<file path="src/rtl/gam_pattern_feeder.sv">
// Training-pattern source for Memory_Layer: a bank of class/node vectors streamed one per READY edge.
// Optional GAM_ZERO_SKIP_EN: zero vectors are skipped instead of issued.
module gam_pattern_feeder #(
    parameter int NODE_W          = 32,
    parameter int NUM_CLASSES     = 4,
    parameter int NODES_PER_CLASS = 5,
    parameter int IDX_W           = 8
) (
    input  logic              clk,
    input  logic              reset,
    input  logic              ld_en,
    input  logic [IDX_W-1:0]  ld_class,
    input  logic [IDX_W-1:0]  ld_node,
    input  logic [NODE_W-1:0] ld_data,
    output logic              ld_err,
    input  logic              start,
    input  logic              ready_wait,
    output logic [NODE_W-1:0] x,
    output logic [31:0]       c,
    output logic              learning_done,
    output logic              learning_recall,
    output logic              busy
);

    localparam int CLS_W = (NUM_CLASSES > 1) ? $clog2(NUM_CLASSES) : 1;
    localparam int CNT_W = $clog2(NODES_PER_CLASS + 1);

    typedef enum logic [1:0] {S_IDLE, S_FEED, S_DONE} state_t;

    state_t            state_q, state_d;
    logic [NODE_W-1:0] bank_q [NUM_CLASSES][NODES_PER_CLASS];
    logic [CNT_W-1:0]  cnt_q  [NUM_CLASSES];
    logic [CNT_W-1:0]  cnt_d  [NUM_CLASSES];
    logic [CLS_W-1:0]  cls_q, cls_d;
    logic [CNT_W-1:0]  node_q, node_d;
    logic              first_q, first_d;
    logic              ready_q;
    logic [NODE_W-1:0] x_q, x_d;
    logic [31:0]       c_q, c_d;
    logic              done_q, done_d;
    logic              ld_err_q, ld_err_d;

    logic              cls_ok, node_ok, wr_en;
    logic [CLS_W-1:0]  wr_cls;
    logic [CNT_W-1:0]  wr_node, wr_node0;
    logic              any_nz, nxt_found;
    logic [CLS_W-1:0]  first_cls, nxt_cls;
    logic [CNT_W-1:0]  node_inc;
    logic              more_nodes, last, skip, issue;
    logic [NODE_W-1:0] cur_vec;

    // Write port: start in the same cycle takes priority and rejects the write.
    always_comb begin
        cls_ok   = (ld_class != '0) && (ld_class <= IDX_W'(NUM_CLASSES));
        node_ok  = (ld_node != '0) && (ld_node <= IDX_W'(NODES_PER_CLASS));
        wr_en    = ld_en && cls_ok && node_ok && (state_q == S_IDLE) && !start;
        ld_err_d = ld_en && !wr_en;
        wr_cls   = CLS_W'(ld_class - 1'b1);
        wr_node  = CNT_W'(ld_node);
        wr_node0 = wr_node - 1'b1;
    end

    // Lowest populated class overall, and lowest populated class above the pointer.
    always_comb begin
        any_nz    = 1'b0;
        nxt_found = 1'b0;
        first_cls = '0;
        nxt_cls   = '0;
        for (int i = NUM_CLASSES - 1; i >= 0; i--) begin
            if (cnt_q[i] != '0) begin
                any_nz    = 1'b1;
                first_cls = CLS_W'(i);
                if (i > int'(cls_q)) begin
                    nxt_found = 1'b1;
                    nxt_cls   = CLS_W'(i);
                end
            end
        end
    end

    assign cur_vec    = bank_q[cls_q][node_q];
    assign node_inc   = node_q + 1'b1;
    assign more_nodes = (node_inc < cnt_q[cls_q]);
    assign last       = !more_nodes && !nxt_found;

`ifdef GAM_ZERO_SKIP_EN
    assign skip = (cur_vec == '0);
`else
    assign skip = 1'b0;
`endif

    // First pattern only needs READY level; later ones need a fresh rising edge.
    assign issue = (first_q ? ready_wait : (ready_wait && !ready_q)) && !skip;

    always_comb begin
        state_d = state_q;
        x_d     = x_q;
        c_d     = c_q;
        done_d  = done_q;
        cls_d   = cls_q;
        node_d  = node_q;
        first_d = first_q;
        cnt_d   = cnt_q;
        if (wr_en && (wr_node > cnt_q[wr_cls])) begin
            cnt_d[wr_cls] = wr_node;
        end
        case (state_q)
            S_IDLE, S_DONE: begin
                if (start && any_nz) begin
                    state_d = S_FEED;
                    cls_d   = first_cls;
                    node_d  = '0;
                    first_d = 1'b1;
                    done_d  = 1'b0;
                end
            end
            S_FEED: begin
                if (issue || skip) begin
                    if (issue) begin
                        x_d     = cur_vec;
                        c_d     = 32'(cls_q) + 32'd1;
                        first_d = 1'b0;
                    end
                    if (more_nodes) begin
                        node_d = node_inc;
                    end else begin
                        cls_d  = nxt_cls;
                        node_d = '0;
                    end
                    if (last) begin
                        state_d = S_DONE;
                        done_d  = 1'b1;
                    end
                end
            end
            default: state_d = S_IDLE;
        endcase
    end

    always_ff @(posedge clk) begin
        if (wr_en) begin
            bank_q[wr_cls][wr_node0] <= ld_data;
        end
    end

    always_ff @(posedge clk) begin
        if (reset) begin
            state_q  <= S_IDLE;
            x_q      <= '0;
            c_q      <= '0;
            done_q   <= 1'b0;
            ld_err_q <= 1'b0;
            cls_q    <= '0;
            node_q   <= '0;
            first_q  <= 1'b0;
            ready_q  <= 1'b0;
            cnt_q    <= '{default: '0};
        end else begin
            state_q  <= state_d;
            x_q      <= x_d;
            c_q      <= c_d;
            done_q   <= done_d;
            ld_err_q <= ld_err_d;
            cls_q    <= cls_d;
            node_q   <= node_d;
            first_q  <= first_d;
            ready_q  <= ready_wait;
            cnt_q    <= cnt_d;
        end
    end

    assign x               = x_q;
    assign c               = c_q;
    assign learning_done   = done_q;
    assign learning_recall = (state_q == S_DONE);
    assign busy            = (state_q == S_FEED);
    assign ld_err          = ld_err_q;

endmodule

</file>
<file path="config.mk">
export PLATFORM = asap7
export DESIGN_NAME = gam_pattern_feeder
export DESIGN_NICKNAME = d
export VERILOG_FILES = /design/src/rtl/gam_pattern_feeder.sv
export SDC_FILE = /design/constraint.sdc
export NUM_CORES = 1
export LEC_CHECK = 0
export BUFFER_PORTS_ARGS = -buffer_cell BUFx2_ASAP7_75t_R
export CAP_MARGIN = 20
export CORE_MARGIN = 2
export CORE_UTILIZATION = 40
export CORNER = BC
export DETAILED_ROUTE_END_ITERATION = 7
export PLACE_DENSITY = 0.61
export SKIP_LAST_GASP = 1
export SLEW_MARGIN = 10
export SYNTH_ARGS = -nofsm -noshare
export SYNTH_HDL_FRONTEND = slang
export SYNTH_SLANG_ARGS = --single-unit
</file>
<file path="constraint.sdc">
# times in ps, capacitances in fF
create_clock -name clk -period 225 [get_ports clk]
set_clock_uncertainty 15 [all_clocks]
set_input_delay 22.5 -clock clk [delete_from_list [all_inputs] [get_ports clk]]
set_output_delay 22.5 -clock clk [all_outputs]
set_load 5 [all_outputs]
</file>
<file path="asap7_excerpts/config.mk">
# Some lines of asap7/config.mk
# A value set with ?= is a default, which the design's own settings replace.
export DONT_USE_CELLS          = *x1p*_ASAP7* *xp*_ASAP7*
export DONT_USE_CELLS          += SDF* ICG*
export IO_PLACER_H             ?= M4
export IO_PLACER_V             ?= M5
export PLACE_DENSITY ?= 0.60
export MIN_ROUTING_LAYER       ?= M2
export MIN_CLK_ROUTING_LAYER   ?= M4
export MAX_ROUTING_LAYER       ?= M7
</file>
<file path="asap7_excerpts/tech.lef">
# Some lines of asap7/lef/asap7_tech_1x_201209.lef
LAYER M2
  TYPE ROUTING ;
  DIRECTION HORIZONTAL ;
  WIDTH 0.018 ;
  PITCH 0.045 0.036 ;
END M2
LAYER M3
  TYPE ROUTING ;
  DIRECTION VERTICAL ;
  PITCH 0.036 ;
  WIDTH 0.018 ;
END M3
LAYER M4
  TYPE ROUTING ;
  DIRECTION HORIZONTAL ;
  PITCH 0.048 ;
  WIDTH 0.024 ;
END M4
LAYER M5
  TYPE ROUTING ;
  DIRECTION VERTICAL ;
  PITCH 0.048 ;
  WIDTH 0.024 ;
END M5
LAYER M6
  TYPE ROUTING ;
  DIRECTION HORIZONTAL ;
  PITCH 0.064 ;
  WIDTH 0.032 ;
END M6
LAYER M7
  TYPE ROUTING ;
  DIRECTION VERTICAL ;
  PITCH 0.064 ;
  WIDTH 0.032 ;
  TYPE ROUTING ;
  DIRECTION VERTICAL ;
END M7
# Some lines of asap7/lef/asap7sc7p5t_28_R_1x_220121a.lef
SITE asap7sc7p5t
  CLASS CORE ;
  SIZE 0.054 BY 0.270 ;
END asap7sc7p5t
</file>
<file path="asap7_excerpts/setRC.tcl">
# Some lines of asap7/setRC.tcl
# kohm/um and fF/um, for estimates until the routed wires are extracted.
set_layer_rc -layer M2 -resistance 4.62311E-02 -capacitance 1.84542E-01
set_layer_rc -layer M3 -resistance 3.63251E-02 -capacitance 1.53955E-01
set_layer_rc -layer M4 -resistance 2.03083E-02 -capacitance 1.89434E-01
set_layer_rc -layer M5 -resistance 1.93005E-02 -capacitance 1.71593E-01
set_layer_rc -layer M6 -resistance 1.18619E-02 -capacitance 1.76146E-01
set_layer_rc -layer M7 -resistance 1.25311E-02 -capacitance 1.47030E-01
set_wire_rc -signal -resistance 3.23151E-02 -capacitance 1.73323E-01
set_wire_rc -clock -resistance 5.13971E-02 -capacitance 1.44549E-01
</file>
<file path="asap7_excerpts/cells.lib">
/* An excerpt, not the whole library; the values are those that the flow read. Cells: for some kinds
   of gate, the type with the most total area after synthesis of run 1. Some cells of the worst
   setup path after synthesis of run 1 are included. Some of that path's arcs have their delay
   table, with only the index points near the path's slews and loads. The other tables are samples,
   cut to their first index points. All files have the units and conditions of the first. Everything
   else is left out. */
/* asap7/lib/NLDM/asap7sc7p5t_AO_RVT_FF_nldm_211120.lib.gz */
library (asap7sc7p5t_AO_RVT_FF_nldm_211120) {
  delay_model : table_lookup;
  capacitive_load_unit (1,ff);
  leakage_power_unit : "1pW";
  time_unit : "1ps";
  voltage_unit : "1V";
  nom_temperature : 0;
  nom_voltage : 0.77;
  operating_conditions (PVT_0P77V_0C) {
    process : 1;
    temperature : 0;
    voltage : 0.77;
  }
  lu_table_template (delay_template_7x7_x1) {
    variable_1 : input_net_transition;
    variable_2 : total_output_net_capacitance;
  }
  cell (AO21x1_ASAP7_75t_R) {
    area : 0.08748;
    leakage_power () {
      value : 82.0151;
    }
    pin (Y) {
      direction : output;
      function : "(A1 * A2) + (B)";
      timing () {
        related_pin : "A2";
        timing_sense : positive_unate;
        timing_type : combinational;
        cell_rise (delay_template_7x7_x1) {
          index_1 ("20, 40");
          index_2 ("0.72, 1.44");
          values ( \
            "15.9433, 18.2661", \
            "18.6427, 20.9522" \
          );
        }
      }
    }
    pin (A1) {
      direction : input;
      capacitance : 0.620008;
      rise_capacitance : 0.620008;
      fall_capacitance : 0.611597;
    }
    pin (A2) {
      direction : input;
      capacitance : 0.634173;
      rise_capacitance : 0.634173;
      fall_capacitance : 0.634001;
    }
    pin (B) {
      direction : input;
      capacitance : 0.634463;
      rise_capacitance : 0.626818;
      fall_capacitance : 0.634463;
    }
  }
}
/* asap7/lib/NLDM/asap7sc7p5t_OA_RVT_FF_nldm_211120.lib.gz */
library (asap7sc7p5t_OA_RVT_FF_nldm_211120) {
  power_lut_template (power_template_7x7_x1) {
    variable_1 : input_transition_time;
    variable_2 : total_output_net_capacitance;
  }
  cell (OA21x2_ASAP7_75t_R) {
    area : 0.10206;
    leakage_power () {
      value : 118.393;
    }
    pin (Y) {
      direction : output;
      function : "(A1 * B) + (A2 * B)";
      internal_power () {
        related_pin : "B";
        when : "(!A1 * A2)";
        rise_power (power_template_7x7_x1) {
          index_1 ("5, 10, 20");
          index_2 ("1.44, 2.88, 5.76");
          values ( \
            "0.2211, 0.231332, 0.242734", \
            "0.215092, 0.224645, 0.236653", \
            "0.210249, 0.217085, 0.221296" \
          );
        }
      }
    }
    pin (A1) {
      direction : input;
      capacitance : 0.618357;
      rise_capacitance : 0.61012;
      fall_capacitance : 0.618357;
    }
    pin (A2) {
      direction : input;
      capacitance : 0.64849;
      rise_capacitance : 0.64849;
      fall_capacitance : 0.648421;
    }
    pin (B) {
      direction : input;
      capacitance : 0.636321;
      rise_capacitance : 0.636321;
      fall_capacitance : 0.629252;
    }
  }
}
/* asap7/lib/NLDM/asap7sc7p5t_SIMPLE_RVT_FF_nldm_211120.lib.gz */
library (asap7sc7p5t_SIMPLE_RVT_FF_nldm_250407) {
  lu_table_template (delay_template_7x7) {
    variable_1 : input_net_transition;
    variable_2 : total_output_net_capacitance;
  }
  cell (AND2x2_ASAP7_75t_R) {
    area : 0.08748;
    pin (Y) {
      direction : output;
      function : "(A * B)";
      timing () {
        related_pin : "B";
        timing_sense : positive_unate;
        timing_type : combinational;
        cell_rise (delay_template_7x7) {
          index_1 ("5, 10");
          index_2 ("1.44, 2.88");
          values ( \
            "14.5526, 17.064", \
            "16.0074, 18.5079" \
          );
        }
      }
    }
    pin (A) {
      direction : input;
      capacitance : 0.565527;
      rise_capacitance : 0.565527;
      fall_capacitance : 0.554236;
    }
    pin (B) {
      direction : input;
      capacitance : 0.577011;
      rise_capacitance : 0.576139;
      fall_capacitance : 0.577011;
    }
  }
  cell (NAND2x1_ASAP7_75t_R) {
    area : 0.08748;
    cell_leakage_power : 73.0228;
    leakage_power () {
      value : 73.0228;
    }
    pin (Y) {
      direction : output;
      function : "(!A) + (!B)";
      timing () {
        related_pin : "B";
        timing_sense : negative_unate;
        timing_type : combinational;
        cell_rise (delay_template_7x7) {
          index_1 ("10, 20");
          index_2 ("1.44, 2.88, 5.76");
          values ( \
            "9.91639, 13.8902, 21.6295", \
            "12.84, 17.2648, 25.0184" \
          );
        }
      }
    }
    pin (A) {
      direction : input;
      capacitance : 1.07898;
      rise_capacitance : 1.07898;
      fall_capacitance : 1.04531;
    }
    pin (B) {
      direction : input;
      capacitance : 1.08055;
      rise_capacitance : 1.07894;
      fall_capacitance : 1.08055;
    }
  }
}
/* asap7/lib/NLDM/asap7sc7p5t_SEQ_RVT_FF_nldm_220123.lib */
library (asap7sc7p5t_SEQ_RVT_FF_nldm_220123) {
  lu_table_template (delay_template_7x7) {
    variable_1 : input_net_transition;
    variable_2 : total_output_net_capacitance;
  }
  power_lut_template (passive_power_template_7x1) {
    variable_1 : input_transition_time;
  }
  cell (DFFHQNx1_ASAP7_75t_R) {
    area : 0.2916;
    leakage_power () {
      value : 150.698;
    }
    pin (QN) {
      direction : output;
      function : "IQN";
      timing () {
        related_pin : "CLK";
        timing_sense : non_unate;
        timing_type : rising_edge;
        cell_rise (delay_template_7x7) {
          index_1 ("5, 10, 20");
          index_2 ("2.88, 5.76, 11.52");
          values ( \
            "42.5329, 51.6495, 67.6078", \
            "44.0722, 53.2093, 69.1807", \
            "46.6707, 55.7888, 71.7458" \
          );
        }
      }
    }
    pin (CLK) {
      direction : input;
      capacitance : 0.52201;
      rise_capacitance : 0.517449;
      fall_capacitance : 0.52201;
      internal_power () {
        when : "(!D * !QN)";
        fall_power (passive_power_template_7x1) {
          index_1 ("5, 10, 20");
          values ( \
            "0.729938, 0.724046, 0.718802" \
          );
        }
      }
    }
    pin (D) {
      direction : input;
      capacitance : 0.62135;
      rise_capacitance : 0.62135;
      fall_capacitance : 0.619256;
    }
    ff (IQN,IQNN) {
      clocked_on : "CLK";
      next_state : "!D";
    }
  }
}
</file>
* After elaboration in Yosys (flattened, before gate mapping)
Memory sizes are Yosys's and may differ from the RTL's. A register that Yosys moved wholly into a read port is not among the register bits.
Cells that the tools add are included.
** Storage, ports and cells
- Memories kept :: 1
- Output and inout port bits :: 68
- Bits in latches :: 0
- Bits in read-only memories :: 0
- Memory bits (writable) :: 640
- Bits in registers :: 87
** Operators by class
- Shift operators :: 0
- Equal/unequal tests :: 6
- $mul :: 0
- $add $sub $neg :: 4
- Muxes and demuxes :: 58
- $lt $le $gt $ge :: 13
- Bitwise logic cells :: 4
- Reduce and logical (&&, ||, !) cells :: 32
- Div/mod/pow operators :: 0
** Memory list
- bank_q :: depth 4, bits a word 160, rd ports 1, clocked after memory_dff 1, write ports 1, line 31 : logic [NODE_W-1:0] bank_q [NUM_CLASSES][NODES_PER_CLASS];
** Operators by type and width (count)
- $mux W160 :: 1
- $bmux W32 S3 :: 1
- $demux W32 S3 :: 1
- $mux W32 :: 3
- $mux W2 :: 18
- $mux W3 :: 8
- $mux W1 :: 17
- $le A8 B3 Y1 const B :: 2
- $reduce_bool A8 Y1 :: 2
- $logic_and A1 B1 Y1 :: 13
- $bmux W3 S2 :: 2
- $bwmux W12 :: 1
- $reduce_bool A3 Y1 :: 4
- $ge A4 B4 Y1 const B :: 2
- $not A3 Y4 :: 2
- $pmux W2 S2 :: 2
- $reduce_and A4 Y1 :: 2
- $demux W3 S2 :: 1
- $ge A3 B3 Y1 const B :: 2
- $not A2 Y3 :: 2
- $pmux W3 S2 :: 1
- $reduce_and A3 Y1 :: 2
- $logic_not A1 Y1 :: 5
- $gt A2 B2 Y1 const A :: 2
- 18 further kinds :: 21

* Depth between registers and ports, before layout
Gate-level depths: netlist of run 1.
- Word-level depth :: 12
- Gate-level depth with buffers :: 10
- Gate-level depth less buffers :: 7

* Worst setup path after synthesis of run 1
OpenSTA, ideal clock, no wires.
- Kind :: reg2reg
- Start :: register state_q[0]
- End :: register first_q
- Arrival :: 227.8 ps
- Required time :: 195.0 ps
- Buffers on the path :: 2
- Path slack :: -32.8 ps
- Cell stages (with the launch flop) :: 9
- Setup time :: 15.0 ps
- Path through :: DFFHQNx1 -> INVx1 -> NAND2x1 -> INVx1 -> NAND2x1 -> BUFx2 -> BUFx2 -> AO21x1 -> AND2x2
** RTL lines
- start: declaration :: line 30 : state_t state_q, state_d;
- start signal: assignment :: line 159 : state_q <= state_d;
- $eq A2 B1 Y1 *
- via busy :: line 22 : output logic busy
- $ne A2 B1 Y1 (no source line) / $reduce_bool A2 Y1 (equally long branches)
- $reduce_and A3 Y1 (no source line)
- end signal: assignment :: line 166 : first_q <= first_d;
- end: declaration :: line 36 : logic first_q, first_d;
Mark *: on every way through the listed nets, which the timed path passes. The rest lies on a longest branch.
A chain may end at the register's enable or synchronous reset.

* Final worst setup path of run 1
- Start :: register state_q[1]
- End :: memory bank_q[1][33] (netlist bit)
** On the way
- Longest elaborated chain between the ends :: 5
** Ends and longest elaborated chain
- $logic_not A2 Y1 :: line 56 : wr_en = ld_en && cls_ok && node_ok && (state_q == S_IDLE) && !start;
- $logic_and A1 B1 Y1 (2 in a row) :: line 56
- $mux W1 :: line 141 : if (wr_en) begin
- $mux W160 (not written as such) :: line 142 : bank_q[wr_cls][wr_node0] <= ld_data;
- end: declaration :: line 31
No other way between the ends.

* Use of the excerpt's cells after synthesis of run 1
** Instances and area
- DFFHQNx1 :: count 700, total area 204.120 um2
- OA21x2 :: count 716, total area 73.075 um2
- NAND2x1 :: count 769, total area 67.272 um2
- AO21x1 :: count 290, total area 25.369 um2
- AND2x2 :: count 12, total area 1.050 um2
- types not in the excerpt (29) :: count 1420, total area 118.769 um2
- total :: count 3907, total area 489.655 um2

* Worst setup path after synthesis of run 1, arc by arc
OpenSTA, ideal clock, no wires.
** Start of the path
- Kind :: reg2reg
- Clock arrival at the launching flip-flop :: 0.0 ps
** Arc by arc
- DFFHQNx1 :: arc CLK -> QN, transitions rise -> rise, slew at the input 0.0 ps, fanout 6, load capacitance 4.14 fF, arc delay 45.0 ps, arrival at the output 45.0 ps
- INVx1 :: arc A -> Y, transitions rise -> fall, slew at the input 32.9 ps, fanout 2, load capacitance 1.69 fF, arc delay 12.9 ps, arrival at the output 57.9 ps
- NAND2x1 :: arc B -> Y, transitions fall -> rise, slew at the input 15.9 ps, fanout 4, load capacitance 3.13 fF, arc delay 16.5 ps, arrival at the output 74.4 ps
- INVx1 :: arc A -> Y, transitions rise -> fall, slew at the input 26.7 ps, fanout 8, load capacitance 10.49 fF, arc delay 34.2 ps, arrival at the output 108.6 ps
- NAND2x1 :: arc A -> Y, transitions fall -> rise, slew at the input 54.2 ps, fanout 10, load capacitance 5.41 fF, arc delay 36.4 ps, arrival at the output 145.0 ps
- BUFx2 :: arc A -> Y, transitions rise -> rise, slew at the input 45.9 ps, fanout 10, load capacitance 6.34 fF, arc delay 28.8 ps, arrival at the output 173.8 ps
- BUFx2 :: arc A -> Y, transitions rise -> rise, slew at the input 22.5 ps, fanout 10, load capacitance 6.13 fF, arc delay 24.5 ps, arrival at the output 198.3 ps
- AO21x1 :: arc A2 -> Y, transitions rise -> rise, slew at the input 21.3 ps, fanout 1, load capacitance 0.58 fF, arc delay 15.7 ps, arrival at the output 213.9 ps
- AND2x2 :: arc B -> Y, transitions rise -> rise, slew at the input 7.4 ps, fanout 1, load capacitance 0.62 fF, arc delay 13.8 ps, arrival at the output 227.8 ps
** At the end point
- Arrival :: 227.8 ps
- Required time :: 195.0 ps
- Path slack :: -32.8 ps

==> results.sh, run 1 <==
export IMPL_status="finished, violations left"
export IMPL_violations="setup timing"
export IMPL_yosys_warnings=1
export IMPL_r2r_worst_path_cells=9
export IMPL_yosys_cell_types_count=34
export IMPL_io_pins=121
export IMPL_nNetsFinal=4290
export IMPL_post_route_util_pct=47.4
export IMPL_vdd_drop_max_uv=8340
export IMPL_drive_gt1_share_pct=48.7
export IMPL_die_area_um2=1520
export IMPL_rows=128
export IMPL_r2r_end="bank_q[1][33]$_DFFE_PP_"
export IMPL_fin_area_um2=571
export IMPL_fin_hold_ws_ps=5.60
export IMPL_rsz0062_at_grt="yes"
export IMPL_detail_route_antenna_nets=0
export IMPL_worstPathRequired_ps=272
export IMPL_die_h_um=39.0
export IMPL_cts_sinks=700
export IMPL_synth_comb_area_leader="compound AO/OA/AOI/OAI gates"
export IMPL_post_drt_wl_per_cell_um=2.96
export IMPL_slew_headroom_pct=54.4
export IMPL_gp_congestion=0.575
export IMPL_grt_pass1_vias=30700
export IMPL_avgSynthCellArea_um2=0.125
export IMPL_final_common_cell="OA21x2"
export IMPL_synth_seq_cells=700
export IMPL_filler_cell_count=5980
export IMPL_grt_max_degree=42
export IMPL_synthAdderAreaFrac_pct=0.0268
export IMPL_slew_violations=0
export IMPL_hp_class="in2reg"
export IMPL_cp_max_fo=22
export IMPL_cts_tree="built"
export IMPL_drc=0
export IMPL_synth_top_cell_area_share_pct=41.7
export IMPL_critPathLaunchType="register"
export IMPL_critPathCaptureType="register"
export IMPL_antenna_cells=0
export IMPL_wl_m3_um=6380
export IMPL_drt_total_wl_um=13600
export IMPL_initialDrtViolationCount=812
export IMPL_synthXorXnorAreaFrac_pct=0.0983
export IMPL_cts_max_path_buffers=3
export IMPL_fin_ws_ps=-48.6
export IMPL_crit_end="bank_q[1][33]$_DFFE_PP_"
export IMPL_synth_compound_gate_area_share_pct=29.1
export IMPL_cts_root_buffer="BUFx8"
export IMPL_yosysTopAreaCell="DFFHQNx1"
export IMPL_hpwl_um=8510
export IMPL_drt_first_pass_iters=6
export IMPL_fin_crit_sh_pct=122
export IMPL_area_growth_pct=16.6
export IMPL_synthSimpleGateAreaFrac_pct=19.1
export IMPL_synth_area_leaders="DFFHQNx1 (42%), OA21x2 (15%), NAND2x1 (14%), OA211x2 (7.6%), AO21x1 (5.2%)"
export IMPL_clkLatencyLatePin_ps=76
export IMPL_synthArstFlopShare_pct=0
export IMPL_port_buffer_count=91
export IMPL_core_area_um2=1210
export IMPL_grt_pass1_wl_um=19000
export IMPL_crit_start="state_q[1]$_SDFFE_PP0P_"
export IMPL_die_x_um=39.0
export IMPL_synth_flop_cell="DFFHQNx1"
export IMPL_dpl_cell_area_um2=518
export IMPL_drv_cap=0
export IMPL_mostFrequentLayoutCells="OA21x2 (716), DFFHQNx1 (697), NAND2x1 (532), INVx1 (358), OA211x2 (317)"
export IMPL_power_density_nw_per_um2=15100
export IMPL_finalHoldViolations=0
export IMPL_setup_violations=680
export IMPL_p_leak_uw=0.501
export IMPL_worstSetupPathType="reg2reg"
export IMPL_rr_startpoint="state_q[1]$_SDFFE_PP0P_"
export IMPL_grt_overflow_total=0
export IMPL_synth_seq_area_share_pct=41.7
export IMPL_layout_min_cycle_time_ps=274
export IMPL_initial_utilization_pct=40.6
export IMPL_fmax_mhz=3650
export IMPL_dr_wl_m4_um=1400
export IMPL_clk_pin_slew_ps=15
export IMPL_numCtsBuffers=38
export IMPL_m2_length_um=5620
export IMPL_reg2reg_slack_ps=-49
export IMPL_viasPerCell=7.97
export IMPL_dpl_worst_slack_ps=-43.7
export IMPL_cts_max_level=2
export IMPL_netlist_instances=3907
export IMPL_tightest_slew_ps=146
export IMPL_netlist_area_um2=490
export IMPL_grt_usage_pct=10.0
export IMPL_cp_arrival_ps=321
export IMPL_vias=36532
==> how the worst min path moves through the flow <==
stage                          endpoint  cells past startpoint   startpoint
2_1_floorplan         ld_err$_SDFF_PP0_                      1        ld_en
3_3_place_gp         ready_q$_SDFF_PP0_                      2   ready_wait
3_5_place_dp         ready_q$_SDFF_PP0_                      2   ready_wait
4_1_cts        bank_q[1][143]$_DFFE_PP_                      5  ld_data[15]
5_1_grt          bank_q[1][6]$_DFFE_PP_                      5   ld_data[6]
6_report        bank_q[0][10]$_DFFE_PP_                      5  ld_data[10]
==> metal layers <==
metal | global-route usage (%) | part of all wire (%) | up-vias
M2 | 25.8 | 41 | 20718
M1 | - | - | 13586
M6 | 0 | 0 | 0
M5 | 1.24 | 1.4 | 0
M7 | 0 | 0 | -
M4 | 1.66 | 10 | 147
M3 | 19.9 | 47 | 2081
==> worst max-delay path, stage by stage (launching register included) <==
cell	delay, ps
DFFHQNx1	40
AND2x2	19
AND5x2	26
NAND3x2	11
OR4x2	38
OR3x2	29
BUFx3	15
BUFx6f	15
NAND2x1	16
OA21x2	17
==> power by group <==
part	internal (uW)	leakage [uW]	switching, uW
Combinational	86.0	0.388	180
Clock	1940	0.0160	1760
Sequential	4670	0.0968	0.825
Total	6700	0.501	1940
==> metrics by stage <==
stage	instances	setup TNS [ps]	total power, uW
after global placement	4256	-21107	5050
after floorplan	3935	-10900	5010
after CTS	4521	-15540	8660
final	4586	-22847	8640
after detailed placement	4256	-21813	5050
after global routing	4586	-26126	8790
==> cell type report <==
| cell class | count | area (um^2) | share of cell area (%) |
|---|---|---|---|
| Timing Repair Buffer | 654 | 71.4 | 12.5 |
| Clock inverter | 11 | 1.28 | 0.225 |
| Clock buffer | 57 | 15.3 | 2.69 |
| Tap cell | 321 | 9.36 | 1.64 |
| Multi-Input combinational cell | 2452 | 252 | 44.2 |
| Tie cell | 29 | 1.27 | 0.222 |
| Inverter | 362 | 15.9 | 2.79 |
| Sequential cell | 700 | 204 | 35.8 |
==> cell families after synthesis <==
family	Yosys count
fa+ha+maj	1
simple gates	1061
flops	700
xor+xnor	3
compound gates	1381
other cells	1
buf+inv	760
==> registers in the layout (all words and copies together), names as in the netlist, named ones only <==
signal,cells
node_q,3
bank_q,640
cnt_q,12
c,3
ready_q,1
cls_q,2
state_q,2
ld_err,1
first_q,1
x,32
learning_done,1
==> Yosys cell counts, types with 2 or more instances <==
cell type / n
NAND2x1: 769
OA21x2: 716
DFFHQNx1: 700
INVx1: 361
OA211x2: 317
BUFx2: 304
AO21x1: 290
OR3x1: 136
AND3x1: 61
BUFx3: 49
OAI21x1: 34
OR2x2: 33
NOR2x1: 30
BUFx4f: 23
BUFx6f: 16
AND2x2: 12
AO221x1: 8
AO32x1: 8
AND4x1: 6
BUFx12f: 6
NAND2x2: 6
OR4x1: 6
AOI21x1: 4
XNOR2x2: 2
==> timing repair <==
action,in CTS,in global routing
setup endpoints to repair,678,693
pin swaps,23,29
gates cloned,38,21
resized for setup,155,129
setup buffers,19,45
hold buffers,140,0
hold endpoints to repair,672,0
(Power assumes the default switching activity.)
==> run 2, diff against run 1 <==
- ABC_AREA: default -> 1
- CORE_MARGIN: 2 -> default
==> results.sh, run 2 <==
export IMPL_slew_violations=0
export IMPL_vias=37622
export IMPL_grt_m4_usage_pct=2.25
export IMPL_regMostFlops="bank_q"
export IMPL_filler_cell_count=6487
export IMPL_netlist_top_cells_count="DFFHQNx1 (700), NAND2x1 (700), OA21x2 (598)"
export IMPL_cp_arrival_ps=299
export IMPL_rows=134
export IMPL_pwr_share_clk_pct=41.3
export IMPL_drive_gt1_share_pct=32.7
export IMPL_synth_flop_cell="DFFHQNx1"
export IMPL_worstSetupPathType="reg2reg"
export IMPL_share_seq_of_total_power_pct=53.6
export IMPL_final_common_cell="DFFHQNx1"
export IMPL_synthSimpleGateAreaFrac_pct=25.9
export IMPL_largest_reg_flops=640
export IMPL_fmax_mhz=3990
export IMPL_cts_max_level=2
export IMPL_synth_top_cell_area_share_pct=38.2
export IMPL_setup_violations=668
export IMPL_fin_crit_sh_pct=111
export IMPL_yosys_warnings=1
export IMPL_worstPathRequired_ps=273
export IMPL_numCtsBuffers=39
export IMPL_synth_comb_area_leader="compound AO/OA/AOI/OAI gates"
export IMPL_setup_tns_ps=-9361
export IMPL_clk_pin_slew_ps=25
export IMPL_hp_class="in2reg"
export IMPL_area_growth_pct=13.2
export IMPL_vdd_drop_max_uv=8280
export IMPL_drv_cap=0
export IMPL_io_pins=121
export IMPL_grt_usage_pct=10.5
export IMPL_post_route_util_pct=45.8
export IMPL_initialDrtViolationCount=555
export IMPL_clkLatencyLatePin_ps=78
export IMPL_critPathCaptureType="register"
export IMPL_cts_max_path_buffers=3
export IMPL_detail_route_antenna_nets=0
export IMPL_netlist_instances=4104
export IMPL_synthAdderAreaFrac_pct=0
export IMPL_cts_root_buffer="BUFx8"
export IMPL_critPathLaunchType="register"
export IMPL_rsz0062_at_grt="yes"
export IMPL_p_sw_share_pct=24.0
export IMPL_status="finished, violations left"
export IMPL_mostFrequentLayoutCells="DFFHQNx1 (698), NAND2x1 (685), OA21x2 (598), AO21x1 (479), NOR2x1 (303)"
export IMPL_drc=0
export IMPL_drt_total_wl_um=13600
export IMPL_die_area_um2=1480
export IMPL_reg2reg_slack_ps=-26
export IMPL_core_area_um2=1320
export IMPL_cp_max_fo=10
export IMPL_nNetsFinal=4505
export IMPL_grt_pass1_vias=32532
export IMPL_finalHoldViolations=0
export IMPL_m2_usage_pct=27.9
export IMPL_hpwl_um=8990
export IMPL_tightest_slew_ps=126
export IMPL_yosys_cell_types_count=32
export IMPL_viasPerCell=7.81
export IMPL_grt_overflow_total=0
export IMPL_antenna_cells=0
export IMPL_layout_min_cycle_time_ps=251
export IMPL_gp_congestion=0.565
export IMPL_grt_pass1_wl_um=19600
export IMPL_fin_area_um2=604
export IMPL_dpl_cell_area_um2=557
export IMPL_p_leak_uw=0.463
export IMPL_die_x_um=38.5
export IMPL_power_density_nw_per_um2=14400
export IMPL_pwr_share_comb_pct=5.1
export IMPL_violations="setup timing"
export IMPL_cts_sinks=700
export IMPL_slew_headroom_pct=60.8
export IMPL_synthXorXnorAreaFrac_pct=0.0601
export IMPL_yosysTopAreaCell="DFFHQNx1"
export IMPL_synthArstFlopShare_pct=0
export IMPL_synth_seq_cells=700
export IMPL_grt_max_degree=43
export IMPL_synth_area_leaders="DFFHQNx1 (38%), NAND2x1 (11%), OA21x2 (11%), NOR3x1 (7.9%), AO21x1 (7.9%)"
export IMPL_intPower_uw=6620
export IMPL_synth_seq_area_share_pct=38.2
export IMPL_avgSynthCellArea_um2=0.130
export IMPL_grt_most_used_layer="M2"
export IMPL_cts_tree="built"
export IMPL_post_drt_wl_per_cell_um=2.82
export IMPL_p_switching_uw=2090
export IMPL_initial_utilization_pct=40.5
export IMPL_netlist_area_um2=534
export IMPL_die_h_um=38.5
export IMPL_fin_ws_ps=-25.7
export IMPL_port_buffer_count=91
export IMPL_synth_compound_gate_area_share_pct=27.8
export IMPL_use_m3_pct=20.0
export IMPL_dpl_worst_slack_ps=-32.8
export IMPL_drt_first_pass_iters=7
-- run 2: cell count changes in the layout (fill, tap and decap cells not counted), sizes merged, moves of 141 or more --
| cell | change |
|---|---|
| AO21 | +189 |
| NOR3 | +263 |
| OAI21 | +141 |
| INV | -194 |
| OA211 | -315 |
| NOR2 | +278 |
-- run 2: final cells by class --
type | instances | area (um^2) | share of cell area, %
Clock buffer | 59 | 14.6 | 2.42
Timing Repair Buffer | 709 | 77.1 | 12.8
Multi-Input combinational cell | 2806 | 288 | 47.7
Sequential cell | 700 | 204 | 33.8
Tap cell | 336 | 9.80 | 1.62
Clock inverter | 11 | 1.09 | 0.181
Tie cell | 29 | 1.27 | 0.210
Inverter | 167 | 7.55 | 1.25
-- run 2: worst paths after layout --
kind                                 from                       end  cells past startpoint
setup / recovery  state_q[1]$_SDFFE_PP0P_  bank_q[2][127]$_DFFE_PP_                     10
hold / removal                ld_class[1]   bank_q[3][73]$_DFFE_PP_                      6
setup reg to reg  state_q[1]$_SDFFE_PP0P_  bank_q[2][127]$_DFFE_PP_                     10
hold reg to reg   bank_q[3][75]$_DFFE_PP_   bank_q[3][75]$_DFFE_PP_                      2
-- run 2: routing by layer --
layer,vias to the layer above,wire (um)
M7,-,0
M6,0,0
M5,0,201
M4,162,1160
M3,1811,6240
M2,21308,5960
M1,14341,-
-- run 2: timing repair --
item	CTS	global route
endpoints found under the setup margin	674	695
gates cloned	39	8
gates resized for setup	143	53
setup buffers	28	19
hold buffers	168	0
endpoints found under the hold margin	700	0
pin swaps	29	17
-- run 2: worst max-delay path: stages, from the launching register on --
cell and delay (ps):
DFFHQNx1 40, AND2x2 18, NAND2x1 9, NOR3x1 13, NAND2x2 11, OR4x2 42
BUFx12f 19, BUFx6f 19, BUFx12f 13, OA21x2 17, NOR2x1 7
-- run 2: cell families (layout without fill, tap and decap cells) --
logic type      count (synthesis)  count (layout)
buf+inv                       600             946
compound gates               1459            1459
flops                         700             700
other cells                     1              29
simple gates                 1342            1345
xor+xnor                        2               2
-- run 2: power by group through the flow --
stage / Combinational [uW] / Clock, uW / Sequential (uW)
floorplan: 301 / 0 / 4840
global placement: 368 / 0 / 4840
detailed placement: 369 / 0 / 4840
CTS: 440 / 3620 / 4680
global route: 457 / 3740 / 4660
finish: 441 / 3600 / 4670
-- run 2: per-stage QoR --
step	std cells	total power, uW	hold WS (ps)
after floorplan	4132	5140	9.65
after global placement	4486	5210	23.9
after detailed placement	4486	5210	24.3
after CTS	4791	8740	0.586
after global routing	4817	8860	2.40
final	4817	8710	6.36
==> run 3, diff against run 2 <==
- BUFFER_PORTS_ARGS: -buffer_cell BUFx2_ASAP7_75t_R -> -buffer_cell BUFx4_ASAP7_75t_R
- CORE_MARGIN: default -> 1.5
==> results.sh, run 3 (same netlist as run 2, synthesis figures left out) <==
export IMPL_area_growth_pct=13.8
export IMPL_dpl_cell_area_um2=558
export IMPL_setup_violations=671
export IMPL_filler_cell_count=6528
export IMPL_tightest_slew_ps=136
export IMPL_setup_tns_ps=-12633
export IMPL_layout_min_cycle_time_ps=257
export IMPL_worstPathRequired_ps=275
export IMPL_cp_arrival_ps=308
export IMPL_cts_sinks=700
export IMPL_post_route_util_pct=46.0
export IMPL_drt_first_pass_iters=4
export IMPL_numCtsBuffers=39
export IMPL_initial_utilization_pct=40.4
export IMPL_fin_crit_sh_pct=114
export IMPL_worstHoldPathCells=7
export IMPL_slew_headroom_pct=57.6
export IMPL_rsz0062_at_grt="yes"
export IMPL_rows=134
export IMPL_clkLatencyLatePin_ps=78
export IMPL_grt_pass1_vias=32115
export IMPL_drive_gt1_share_pct=32.2
export IMPL_grt_most_used_layer="M2"
export IMPL_fin_ws_ps=-32.4
export IMPL_power_density_nw_per_um2=14700
export IMPL_regMostFlops="bank_q"
export IMPL_viasPerCell=7.88
export IMPL_grt_usage_pct=9.86
export IMPL_m2_usage_pct=26.2
export IMPL_port_buffer_count=91
export IMPL_fmax_mhz=3880
export IMPL_nNetsFinal=4467
export IMPL_crit_top_cell="BUFx6f"
export IMPL_p_leak_uw=0.472
export IMPL_cts_max_level=2
export IMPL_grt_overflow_total=0
export IMPL_grt_max_degree=38
export IMPL_hp_class="in2reg"
export IMPL_cts_root_buffer="BUFx8"
export IMPL_r2r_worst_path_cells=10
export IMPL_worstPathCellList="AND2x2, NAND2x1, NOR3x1, NAND2x2, OR4x2, BUFx6f, BUFx12f, BUFx6f, OA21x2, NOR2x1"
export IMPL_gp_congestion=0.574
export IMPL_cts_max_path_buffers=3
export IMPL_largest_reg_flops=640
export IMPL_mostFrequentLayoutCells="DFFHQNx1 (695), NAND2x1 (689), OA21x2 (598), AO21x1 (477), NOR2x1 (301)"
export IMPL_vdd_drop_max_uv=8340
export IMPL_antenna_cells=0
export IMPL_cts_tree="built"
export IMPL_initialDrtViolationCount=565
export IMPL_drv_cap=0
export IMPL_grt_m4_usage_pct=2.12
export IMPL_io_pins=121
export IMPL_max_stage_delay_ps=41
export IMPL_die_area_um2=1560
export IMPL_fin_area_um2=607
export IMPL_hpwl_um=9140
export IMPL_die_x_um=39.5
export IMPL_die_h_um=39.5
export IMPL_grt_pass1_wl_um=19500
export IMPL_post_drt_wl_per_cell_um=2.87
export IMPL_finalHoldViolations=0
export IMPL_crit_slowest_cell="OR4x2"
export IMPL_final_common_cell="DFFHQNx1"
export IMPL_slew_violations=0
export IMPL_fin_hold_ws_ps=7.08
export IMPL_worstSetupPathType="reg2reg"
export IMPL_critPathCaptureType="register"
export IMPL_dp_cells=4463
export IMPL_vias=37679
export IMPL_core_area_um2=1320
export IMPL_detail_route_antenna_nets=0
export IMPL_drc=0
export IMPL_status="finished, violations left"
export IMPL_drt_total_wl_um=13700
export IMPL_cp_max_fo=8
export IMPL_clk_pin_slew_ps=17
export IMPL_fin_cells=4780
export IMPL_use_m3_pct=18.5
export IMPL_violations="setup timing"
export IMPL_critPathLaunchType="register"
run 3: changes by cell type in the layout (fill, tap and decap cells not counted), moves of 6 or more:
cell     previous run  this run
BUFx12f            44        56
BUFx2             269       139
BUFx4               5        96
BUFx4f             20        30
BUFx6f            167       142
NAND2x2            27        21
run 3: critical path, delay by kind of cell (launching register included):
kind,cells,cell delay (ps)
AO/OA/AOI/OAI,1,18
buffers and inverters,3,56
flip-flops,1,40
AND/OR/NAND/NOR,6,100
run 3: final cells by class:
| cell class | count | area [um^2] | share of cell area, % |
|---|---|---|---|
| Tap cell | 336 | 9.80 | 1.61 |
| Clock buffer | 61 | 16.0 | 2.63 |
| Sequential cell | 700 | 204 | 33.6 |
| Inverter | 167 | 7.54 | 1.24 |
| Timing Repair Buffer | 673 | 79.0 | 13.0 |
| Clock inverter | 10 | 1.27 | 0.209 |
| Tie cell | 29 | 1.27 | 0.209 |
| Multi-Input combinational cell | 2804 | 288 | 47.5 |
run 3: through the flow:
stage	setup WS (ps)	power, uW
after global placement	-33.9	5220
after detailed placement	-34.2	5220
final	-32.4	8910
after floorplan	-8.23	5140
after global routing	-35.2	9060
after CTS	-18.3	8940
run 3: timing repair:
item,in CTS,in global routing
endpoints found under the hold margin,691,0
resized for setup,92,124
cloned,19,36
pin swaps,7,26
setup buffers,23,41
endpoints found under the setup margin,664,693
hold buffers,129,0
run 3: path summary, 6_finish.rpt:
path                            from                       end  slack [ps]
max          state_q[1]$_SDFFE_PP0P_  bank_q[1][123]$_DFFE_PP_         -32
min                      ld_class[1]     cnt_q[0]$_SDFFE_PP0P_           7
max reg2reg  state_q[1]$_SDFFE_PP0P_  bank_q[1][123]$_DFFE_PP_         -32
min reg2reg  bank_q[3][73]$_DFFE_PP_   bank_q[3][73]$_DFFE_PP_          28
run 3: power by group:
group	total [uW]	leakage [uW]	internal [uW]	switching (uW)
clock	3800	0.0166	2020	1780
sequential	4670	0.0905	4670	0.913
combinational	434	0.365	119	314
run 3: layer usage:
layer | routed length [um] | up-vias | part of all wire [%]
M1 | - | 14263 | -
M2 | 6030 | 21349 | 44
M3 | 6220 | 1900 | 45
M4 | 1260 | 165 | 9.1
M5 | 216 | 2 | 1.6
M6 | 1 | 0 | 0.0073
M7 | 0 | - | 0
